### src/rtl/mul_z_pkg.sv
// Shared types and constants for the multiplier Z-register sequencer.
package mul_z_pkg;

  localparam int MUL_Z_WIDTH = 32;
  localparam int MUL_Z_CNT_W = 4;

  typedef enum logic [1:0] {
    ST_IDLE    = 2'd0,
    ST_SETTLE  = 2'd1,
    ST_SEND_LO = 2'd2,
    ST_SEND_HI = 2'd3
  } mul_z_state_t;

endpackage

### src/rtl/mul_settle_counter.sv
// Loadable down-counter timing the multiplier settle window; o_last flags count==1.
// Single-cycle load, decrements once per enabled cycle and saturates at zero.
module mul_settle_counter
  import mul_z_pkg::*;
(
  input  logic                   clk,
  input  logic                   clr,
  input  logic                   i_load,
  input  logic [MUL_Z_CNT_W-1:0] i_load_val,
  input  logic                   i_dec,
  output logic                   o_last
);

  logic [MUL_Z_CNT_W-1:0] r_count;

  always_ff @(posedge clk) begin
    if (!clr) begin
      r_count <= '0;
    end else if (i_load) begin
      r_count <= i_load_val;
    end else if (i_dec && (r_count != '0)) begin
      r_count <= r_count - 1'b1;
    end
  end

  assign o_last = (r_count == MUL_Z_CNT_W'(1));

endmodule

### src/rtl/mul_z_sequencer.sv
// Latches operands, waits MUL_LAT cycles, captures the product, then sends LO then HI over valid/ready;
// all outputs registered, a bus stall holds the offered word. Optional ovf flag under MUL_Z_OVF_EN.
module mul_z_sequencer
  import mul_z_pkg::*;
#(
  parameter int WIDTH   = MUL_Z_WIDTH,
  parameter int MUL_LAT = 2
) (
  input  logic               clk,
  input  logic               clr,
  input  logic               start,
  input  logic [WIDTH-1:0]   mplr,
  input  logic [WIDTH-1:0]   mcnd,
  output logic [WIDTH-1:0]   mul_a,
  output logic [WIDTH-1:0]   mul_b,
  input  logic [2*WIDTH-1:0] prod,
  output logic [WIDTH-1:0]   zlo,
  output logic [WIDTH-1:0]   zhi,
  output logic [WIDTH-1:0]   bus_out,
  output logic               bus_valid,
  output logic               bus_sel,
  input  logic               bus_ready,
  output logic               busy,
  output logic               done
`ifdef MUL_Z_OVF_EN
 ,output logic               ovf
`endif
);

  localparam logic [MUL_Z_CNT_W-1:0] LP_LAT = MUL_Z_CNT_W'(MUL_LAT);

  mul_z_state_t r_state;
  mul_z_state_t w_next;
  logic         w_last;
  logic         w_load;
  logic         w_capture;

  logic [WIDTH-1:0] r_mul_a, r_mul_b, r_zlo, r_zhi, r_bus_out;
  logic             r_bus_valid, r_bus_sel, r_busy, r_done;

  assign w_load    = (r_state == ST_IDLE) && start;
  assign w_capture = (r_state == ST_SETTLE) && w_last;

  mul_settle_counter u_cnt (
    .clk        (clk),
    .clr        (clr),
    .i_load     (w_load),
    .i_load_val (LP_LAT),
    .i_dec      (r_state == ST_SETTLE),
    .o_last     (w_last)
  );

  always_ff @(posedge clk) begin
    if (!clr) r_state <= ST_IDLE;
    else      r_state <= w_next;
  end

  always_comb begin
    w_next = r_state;
    case (r_state)
      ST_IDLE:    if (start)     w_next = ST_SETTLE;
      ST_SETTLE:  if (w_last)    w_next = ST_SEND_LO;
      ST_SEND_LO: if (bus_ready) w_next = ST_SEND_HI;
      ST_SEND_HI: if (bus_ready) w_next = ST_IDLE;
      default:                   w_next = ST_IDLE;
    endcase
  end

  // Output registers track the transition being taken, so every output is a flop.
  always_ff @(posedge clk) begin
    if (!clr) begin
      r_mul_a     <= '0;
      r_mul_b     <= '0;
      r_zlo       <= '0;
      r_zhi       <= '0;
      r_bus_out   <= '0;
      r_bus_valid <= 1'b0;
      r_bus_sel   <= 1'b0;
      r_busy      <= 1'b0;
      r_done      <= 1'b0;
    end else begin
      r_done <= 1'b0;
      if (w_load) begin
        r_mul_a <= mplr;
        r_mul_b <= mcnd;
        r_busy  <= 1'b1;
      end
      if (w_capture) begin
        r_zlo       <= prod[WIDTH-1:0];
        r_zhi       <= prod[2*WIDTH-1:WIDTH];
        r_bus_out   <= prod[WIDTH-1:0];
        r_bus_valid <= 1'b1;
        r_bus_sel   <= 1'b0;
      end
      if ((r_state == ST_SEND_LO) && bus_ready) begin
        r_bus_out <= r_zhi;
        r_bus_sel <= 1'b1;
      end
      if ((r_state == ST_SEND_HI) && bus_ready) begin
        r_bus_valid <= 1'b0;
        r_bus_sel   <= 1'b0;
        r_busy      <= 1'b0;
        r_done      <= 1'b1;
      end
    end
  end

`ifdef MUL_Z_OVF_EN
  logic r_ovf;
  always_ff @(posedge clk) begin
    if (!clr)           r_ovf <= 1'b0;
    else if (w_capture) r_ovf <= (prod[2*WIDTH-1:WIDTH] != {WIDTH{prod[WIDTH-1]}});
  end
  assign ovf = r_ovf;
`endif

  assign mul_a     = r_mul_a;
  assign mul_b     = r_mul_b;
  assign zlo       = r_zlo;
  assign zhi       = r_zhi;
  assign bus_out   = r_bus_out;
  assign bus_valid = r_bus_valid;
  assign bus_sel   = r_bus_sel;
  assign busy      = r_busy;
  assign done      = r_done;

endmodule

### config.mk
export PLATFORM = asap7
export DESIGN_NAME = mul_z_sequencer
export DESIGN_NICKNAME = d
export VERILOG_FILES = /design/src/rtl/mul_z_pkg.sv /design/src/rtl/mul_settle_counter.sv /design/src/rtl/mul_z_sequencer.sv
export SDC_FILE = /design/constraint.sdc
export NUM_CORES = 1
export LEC_CHECK = 0
export ABC_CLOCK_PERIOD_IN_PS = 180
export BUFFER_PORTS_ARGS = -buffer_cell BUFx2_ASAP7_75t_R
export CORE_ASPECT_RATIO = 0.6
export CORE_MARGIN = 1.5
export CORE_UTILIZATION = 45
export CORNER = BC
export DETAILED_ROUTE_END_ITERATION = 12
export PLACE_DENSITY = 0.8
export SYNTH_ARGS = -nofsm -noshare
export SYNTH_HDL_FRONTEND = slang
export SYNTH_SLANG_ARGS = --single-unit
### constraint.sdc
# times in ps, capacitances in fF
create_clock -name clk -period 180 [get_ports clk]
set_clock_uncertainty 20 [all_clocks]
set_input_delay 18 -clock clk [delete_from_list [all_inputs] [get_ports clk]]
set_output_delay 18 -clock clk [all_outputs]
set_load 2 [all_outputs]
# == Word level (Yosys, flattened, before mapping) ==
# Index checks and enable logic that the tools add are counted.
# totals
word_cells,46
out_inout_bits,164
inputBits,132
regBits,170
# op_classes
eq_ne,8
n_mux,12
n_bitwise,1
n_reduce_logical,12
addsub,1
# op_table
operator,n
two-way mux 32 bit,2
two-way mux 2 bit,6
inequality test 2 bit (second input constant),4
one-hot mux 2 bit (4 select lines),1
logical AND 1 bit,5
equality test 2 bit (second input constant),2
equality test 4 x 1 -> 1 bit (second input constant),1
AND reduction 4 bit,1
nonzero test 2 bit,2
nonzero test 4 bit,1
OR reduction 2 bit,2
subtractor 4 x 1 -> 4 bit (second input constant),1
two-way mux 1 bit,3
equality test 2 x 1 -> 1 bit (second input constant),1
zero test 2 bit,1
inverter 1 bit,1

# == Longest topological paths before layout ==
# Gate-level depths: netlist (run 1).
# logic_depth
depth_word,4
depth_mapped,7
ltp_nobuf,4

# == Hierarchy ==
# From an unflattened synthesis (run 1), not the netlist that was laid out.
# unflattened
hier_cells,802
area_unflattened_um2,102.920
# by_module_without_submodules
module,seq_area_each_um2,cells_per_inst,instances,area_each_um2
mul_z_sequencer,48.406,774,1,99.406
mul_settle_counter,1.166,28,1,3.514

# == Least setup slack after synthesis (run 1) ==
# Ideal clock, no wire load.
# synth_path
kind,flip-flop to flip-flop
start,reg r_state[0]
end,"reg r_mul_b[10], in the netlist mul_b[10]"
required_time_ps,149.9
slack_ps,-18.5
n_path_buf,2
arrival_time_ps,168.4
period_less_slack_ps,198.5
path_stages_with_launch,7
setup_time_ps,10.1
cell_sequence,DFFHQNx1 > INVx2 > OR3x1 > BUFx3 > BUFx6f > OR2x2 > OA211x2
# synth_between
elab_chain_len,2
# synth_lines
element,line_no,rtl
from (decl),mul_z_sequencer.sv:32,mul_z_state_t r_state;
from (signal assigned),mul_z_sequencer.sv:55,else r_state <= w_next;
zero test 2 bit,mul_z_sequencer.sv:41,assign w_load = (r_state == ST_IDLE) && start;
logical AND 1 bit,mul_z_sequencer.sv:41,
to (signal assigned),mul_z_sequencer.sv:85,r_mul_b <= mcnd;
to (decl),mul_z_sequencer.sv:38,"logic [WIDTH-1:0] r_mul_a, r_mul_b, r_zlo, r_zhi, r_bus_out;"
# No other way between the ends.
# A chain may end at the register's enable or synchronous reset.

# == Final worst setup path (run 1) ==
# layout_path
start,reg u_cnt.r_count[1]
end,"reg r_bus_out[25], in the netlist bus_out[25]"
# layout_between
elab_chain_len,3
# layout_lines
element,line_no,rtl
from (decl),mul_settle_counter.sv:14,logic [MUL_Z_CNT_W-1:0] r_count;
from (signal assigned),mul_settle_counter.sv:20,r_count <= i_load_val;
from (signal assigned),mul_settle_counter.sv:22,r_count <= r_count - 1'b1;
equality test 4 x 1 -> 1 bit,mul_settle_counter.sv:26,assign o_last = (r_count == MUL_Z_CNT_W'(1));
logical AND 1 bit,mul_z_sequencer.sv:42,assign w_capture = (r_state == ST_SETTLE) && w_last;
nonzero test 2 bit (no line),--,
to (signal assigned),mul_z_sequencer.sv:91,r_bus_out <= prod[WIDTH-1:0];
to (signal assigned),mul_z_sequencer.sv:96,r_bus_out <= r_zhi;
to (decl),mul_z_sequencer.sv:38,
# No other way between the ends.

==> reports/metrics.csv, run 1 <==
stage,metric,value,unit
final_layout,post-route cell area,168.1,um^2
final_layout,layout net count,1673,
timing,post-route worst setup slack,-22.20,ps
synthesis,distinct cell type count after synthesis,25,
synthesis,yosys warns,1,
clock_network,clock slew at reported path FFs,14,ps
routing,Detailed Routing Iterations Pass 1,4,
global_route,Total Routing Usage GR,11.23,%
routing,initial drt markers,242,
timing,final worst path period share,112.3,%
routing,routed wl M4,608,um
timing,final count of hold timing violations,0,
final_layout,register area,49.63,um^2
floorplanning,std cell rows,42,
worst_hold_path,Hold/Removal Path Class,in -> reg,
place,Post-Place Worst Slack,-23.06,ps
critical_path,crit-path cells,AND3x1 > AND4x2 > BUFx12f > OR3x1 > OA211x2,
power,P_leak,124.3,nW
routing,Post-route DRC,0,
clock_network,total CTS buffers,17,
timing,unrepaired setup endpoints after global routing,true,
place,GP Congestion,0.5696,
synthesis,Syn Std Cell Area,102.9,um^2
place,port bufs,295,
floorplanning,Initial Util,46.53,%
critical_path,CP required,214,ps
critical_path,Critical Path End Type,register,
global_route,vias in the first global route,8940,
clock_network,CTS tree,built,
final_layout,layout cell share with drive strength beyond 1,73.07,%
critical_path,Slowest cell on crit path,DFFHQNx2,
synthesis,synthesized flop and latch total,170,
power,PwrDens,21050,nW/um^2
critical_path,critical path class,reg -> reg,
global_route,largest net degree at the start of global routing,59,
routing,routed wire length,3.830,mm
floorplanning,Die Y,14.71,um
run,max cap viols,0,
timing,Tmin final,202.2,ps
clock_network,CTS sink count,170,
critical_path,CP arrival,237,ps
critical_path,element type at the critical path start,register,
timing,Final Max Tran Viols,0,
floorplanning,die area,331.3,um^2
final_layout,area of the multi-input gates,40.42,um^2
run_status,run status,"finished, violations left",
floorplanning,Core Area,221.1,um^2
final_layout,most frequent cells in the layout,"725 x BUFx2, 170 x INVx1, 166 x DFFHQNx1",
synthesis,syn_area_per_cell,0.1300,um^2
clock_network,clock root buffer,BUFx4,
routing,M3 routed WL,1.799,mm
final_layout,fill count,848,
synthesis,"Net Count, Synth",923,
timing,fmax,4946,MHz
power,peak supply drop,11.09,mV
clock_network,clk buf depth,2,
synthesis,ranking of synthesized cells by area,"DFFHQNx1 48%, OA211x2 19%, OR2x2 11%",
place,Placed Area,125.1,um^2
global_route,GR Overflow Total,0,
run_status,failing checks,negative setup slack,
critical_path,Worst path max stage delay,49,ps
final_layout,"most common cell after layout, fill and taps aside",BUFx2,
synthesis,top cell type's share of synthesized area,48.19,%
timing,Max-slew headroom,79.90,%
synthesis,Synth area leader,DFFHQNx1,
routing,Post-DRT Antenna Nets,0,
routing,WL per Instance,2.341,um
place,DP HPWL,1.977,mm
floorplanning,I/O pin count,296,
synthesis,Post-Synthesis Cells,791,
timing,TNS Setup,-2363,ps
timing,"Setup violations, final",162,
floorplanning,die width,22.52,um
synthesis,sequential area share after synthesis,48.19,%
routing,DR vias/cell,6.799,
clock_network,worst skew pair latency,64,ps
global_route,first-pass GRT wire length,4.705,mm
timing,Slew @ Worst Pin,64.31,ps
routing,M2 WL,1.223,mm
final_layout,Inserted Diodes,0,
clock_network,htree depth,4,
routing,routed via count,11120,
critical_path,Max Fanout on Critical Path,14,
final_layout,Layout Area Growth over Synthesis,63.42,%
==> final timing paths <==
kind,depth (start not counted),endpoint,slack (ps),start
hold / removal,6,bus_out[15]$_SDFFE_PN0P_,2,prod[15]
hold reg to reg,2,bus_out[20]$_SDFFE_PN0P_,25,zhi[20]$_SDFFE_PN0P_
setup / recovery,5,bus_out[25]$_SDFFE_PN0P_,-22,u_cnt.r_count[1]$_SDFFE_PN0P_
setup reg to reg,5,bus_out[25]$_SDFFE_PN0P_,-22,u_cnt.r_count[1]$_SDFFE_PN0P_
==> synth_stat cells <==
library cell and instances:
OA211x2 164, INVx2 1, OR3x1 35, BUFx12f 1
AND3x1 7, BUFx6f 11, OR4x1 2, OR2x2 127
DFFHQNx1 170, AOI21x1 32, AND4x1 3, OR2x4 1
AND2x2 4, OAI21x1 1, INVx1 170, BUFx4f 5
INVx3 1, AO21x1 2, NAND2x1 3, OA21x2 2
BUFx2 34, NAND3x1 1, AND4x2 1, NOR2x1 2
BUFx3 11
==> report_power, final <==
group	total [W]	internal (W)	switching, W
Sequential	0.00153	0.00151	0.0000235
Clock	0.00131	0.000764	0.000550
Combinational	0.000692	0.000413	0.000279
==> per-layer routing <==
| metal | global-route usage [%] | share of wire [%] | vias to the layer above |
|---|---|---|---|
| M1 | - | - | 4070 |
| M2 | 24.74 | 32 | 5720 |
| M3 | 20.38 | 47 | 1123 |
| M4 | 6.434 | 16 | 206 |
| M5 | 3.650 | 5.1 | 2 |
| M6 | 0 | 0 | 2 |
| M7 | 0 | 0.078 | - |
==> stage by stage <==
step / hold WS [ps] / power (W) / instances / util, %
6_report: 1.774 / 0.003538 / 1636 / 76.04
5_1_grt: 0.1154 / 0.003604 / 1636 / 76.04
4_1_cts: -29.25 / 0.003395 / 1419 / 67.56
3_5_place_dp: 21.67 / 0.002000 / 1139 / 56.60
3_3_place_gp: 21.62 / 0.001997 / 1139 / 56.60
2_1_floorplan: 7.498 / 0.001839 / 791 / -
==> registers in the layout, indices dropped and copies added (netlist names) <==
signal and cells:
bus_out 32, done 1, bus_sel 1, bus_valid 1, busy 1, mul_a 32
mul_b 32, zhi 32, zlo 32, u_cnt.r_count 4, r_state 2
==> critical path: cells and delay by family (launching register included) <==
kind | cells | cell delay (ps)
AND/OR/NAND/NOR | 3 | 78
flip-flops | 1 | 49
buffers and inverters | 1 | 20
AO/OA/AOI/OAI | 1 | 20
==> final cells by class <==
class / count / area share (%)
clock inverters: 4 / 0.1908
flip-flops and latches: 170 / 29.53
repair buffers: 792 / 37.35
multi-input cells: 388 / 24.04
clock buffers: 26 / 2.923
inverters: 172 / 4.510
well taps: 84 / 1.457
==> cells by family after synthesis <==
group                  after synthesis  share of synthesized area (%)
buffers and inverters              234                          13.08
AND/OR/NAND/NOR                    186                          16.02
flip-flops                         170                          48.19
AO/OA/AOI/OAI                      201                          22.71
==> what timing repair did <==
item                                   4_1_cts  5_1_grt
hold buffers                               238      188
cloned                                      11       12
setup endpoints to repair                  158      165
setup buffers                                1       19
gates resized for setup                     21       56
endpoints found under the hold margin      168      143
pin swaps                                    7       24
Power figures use the tool's default switching activity.
==> inputs of run 2 (changes only) <==
--- a/config.mk
+++ b/config.mk
@@ -9,10 +9,11 @@
 export BUFFER_PORTS_ARGS = -buffer_cell BUFx2_ASAP7_75t_R
 export CORE_ASPECT_RATIO = 0.6
 export CORE_MARGIN = 1.5
-export CORE_UTILIZATION = 45
+export CORE_UTILIZATION = 46
 export CORNER = BC
 export DETAILED_ROUTE_END_ITERATION = 12
-export PLACE_DENSITY = 0.8
+export PLACE_DENSITY = 0.81
+export SETUP_SLACK_MARGIN = 10.0
 export SYNTH_ARGS = -nofsm -noshare
 export SYNTH_HDL_FRONTEND = slang
 export SYNTH_SLANG_ARGS = --single-unit
==> reports/metrics.csv, run 2 (synthesis results as in run 1) <==
stage,metric,value,unit
clock_network,clock slew at reported path FFs,14,ps
clock_network,clock root buffer,BUFx4,
final_layout,layout net count,1704,
global_route,first-pass GRT wire length,4.899,mm
critical_path,Max Fanout on Critical Path,26,
worst_hold_path,Hold Crit Depth,7,
timing,"Setup violations, final",165,
floorplanning,std cell rows,42,
floorplanning,I/O pin count,296,
timing,fmax,4912,MHz
global_route,GR Overflow Total,0,
critical_path,CP top delay family,simple AND/OR/NAND/NOR gates,
worst_hold_path,Hold/Removal Path Class,in -> reg,
worst_hold_path,Hold Startpoint,bus_ready,
critical_path,element type at the critical path start,register,
clock_network,CTS tree,built,
clock_network,CTS sink count,170,
final_layout,layout cell share with drive strength beyond 1,73.61,%
timing,Final Max Tran Viols,0,
worst_hold_path,Hold Crit Endpoint,r_state[1]$_SDFFE_PN0P_,
critical_path,Slowest cell on crit path,DFFHQNx2,
critical_path,crit-path cells,AND3x1 > AND4x2 > BUFx6f > OR3x1 > OA211x2,
timing,Slew @ Worst Pin,98.74,ps
timing,final count of hold timing violations,0,
routing,routed via count,11240,
final_layout,"most common cell after layout, fill and taps aside",BUFx2,
power,peak supply drop,13.34,mV
run_status,failing checks,negative setup slack,
global_route,vias in the first global route,9405,
final_layout,fin util,78.33,%
critical_path,"reg-to-reg slack, setup",-24,ps
global_route,largest net degree at the start of global routing,55,
place,Placed Area,125.3,um^2
run,max cap viols,0,
critical_path,r2r endpoint,bus_out[19]$_SDFFE_PN0P_,
place,GP Congestion,0.5676,
timing,Tmin final,203.6,ps
global_route,Total Routing Usage GR,11.75,%
critical_path,CP required,214,ps
critical_path,Worst path max stage delay,49,ps
timing,Hold WS,3.392,ps
timing,unrepaired setup endpoints after global routing,true,
run_status,run status,"finished, violations left",
routing,WL per Instance,2.338,um
critical_path,CP arrival,237,ps
floorplanning,Core Area,218.6,um^2
critical_path,Critical Path End Type,register,
critical_path,reg2reg start,u_cnt.r_count[1]$_SDFFE_PN0P_,
floorplanning,Die Y,14.58,um
routing,initial drt markers,212,
timing,Max-slew headroom,69.14,%
routing,DR vias/cell,6.739,
final_layout,Inserted Diodes,0,
power,P_leak,129.8,nW
critical_path,critical path class,reg -> reg,
final_layout,Layout Area Growth over Synthesis,66.48,%
clock_network,htree depth,4,
place,Post-Place Worst Slack,-24.23,ps
critical_path,Worst R2R Path Depth,5,
floorplanning,Initial Util,47.05,%
power,PwrDens,20990,nW/um^2
timing,final worst path period share,113.1,%
place,port bufs,295,
floorplanning,die area,325.3,um^2
critical_path,WP buf/inv,1,
final_layout,post-route cell area,171.2,um^2
routing,Detailed Routing Iterations Pass 1,4,
timing,post-route worst setup slack,-23.59,ps
clock_network,total CTS buffers,17,
clock_network,clk buf depth,2,
floorplanning,die width,22.31,um
routing,Post-DRT Antenna Nets,0,
final_layout,most frequent cells in the layout,"638 x BUFx2, 169 x INVx1, 167 x DFFHQNx1",
clock_network,worst skew pair latency,63,ps
routing,routed wire length,3.900,mm
place,DP HPWL,2.027,mm
routing,Post-route DRC,0,
==> run 2: cell count changes in the layout (fill, tap and decap cells not counted), moves of 2 or more <==
| cell | previous run | this run |
|---|---|---|
| BUFx12 | 3 | 1 |
| BUFx2 | 725 | 638 |
| BUFx3 | 27 | 152 |
| BUFx6f | 31 | 26 |
| INVx5 | 1 | 3 |
==> run 2: per-layer routing <==
layer,vias up,share of wire (%),wire length (um),track usage [%]
M6,0,0,0,0
M2,5766,31,1213,24.40
M4,227,15,595,6.756
M3,1117,48,1856,22.47
M1,4130,-,-,-
M7,-,0,0,0
M5,0,6.0,235,3.997
==> run 2: what timing repair did <==
| action | in CTS | in global routing |
|---|---|---|
| hold endpoints to repair | 170 | 155 |
| setup endpoints to repair | 200 | 252 |
| resized for setup | 42 | 91 |
| setup buffers | 38 | 18 |
| pin swaps | 14 | 36 |
| hold buffers | 246 | 178 |
| gates cloned | 9 | 4 |
==> run 2: stage by stage <==
| stage | power [W] | TNS [ps] | instances |
|---|---|---|---|
| after floorplan | 0.001840 | -1768 | 791 |
| after global placement | 0.001999 | -2567 | 1144 |
| after detailed placement | 0.002003 | -2626 | 1144 |
| after CTS | 0.003459 | -2067 | 1468 |
| after global routing | 0.003661 | -3307 | 1668 |
| final | 0.003594 | -2859 | 1668 |
==> run 2: layout make-up <==
| class | instances | area [um^2] |
|---|---|---|
| fill | 853 | 47.37 |
| clock inverter | 7 | 0.5978 |
| sequential | 170 | 49.62 |
| tap | 84 | 2.449 |
| timing repair buffer | 824 | 65.89 |
| inverter | 172 | 7.596 |
| multi-input combinational | 387 | 40.20 |
| clock buffer | 24 | 4.899 |
==> run 2: worst max-delay path by stage <==
| stage | to | depth (start not counted) | slack (ps) | from |
|---|---|---|---|---|
| after floorplan | mul_b[10]$_SDFFE_PN0P_ | 6 | -18 | r_state[0]$_SDFFE_PN0P_ |
| after global placement | zlo[15]$_SDFFE_PN0P_ | 5 | -22 | u_cnt.r_count[2]$_SDFFE_PP0P_ |
| after detailed placement | zlo[5]$_SDFFE_PN0P_ | 5 | -24 | u_cnt.r_count[2]$_SDFFE_PP0P_ |
| after CTS | bus_out[20]$_SDFFE_PN0P_ | 5 | -17 | u_cnt.r_count[3]$_SDFFE_PP0P_ |
| after global routing | bus_out[24]$_SDFFE_PN0P_ | 5 | -26 | u_cnt.r_count[1]$_SDFFE_PN0P_ |
| final | bus_out[19]$_SDFFE_PN0P_ | 5 | -24 | u_cnt.r_count[1]$_SDFFE_PN0P_ |
==> run 2: where the power goes <==
| group | internal, W | switching, W |
|---|---|---|
| Combinational | 0.000422 | 0.000283 |
| Clock | 0.000779 | 0.000578 |
| Sequential | 0.00151 | 0.0000236 |
==> run 2: worst register-to-register path: stages (launching register included) <==
cell and delay [ps]:
DFFHQNx2 49, AND3x1 22, AND4x2 36, BUFx6f 24
OR3x1 23, OA211x2 20
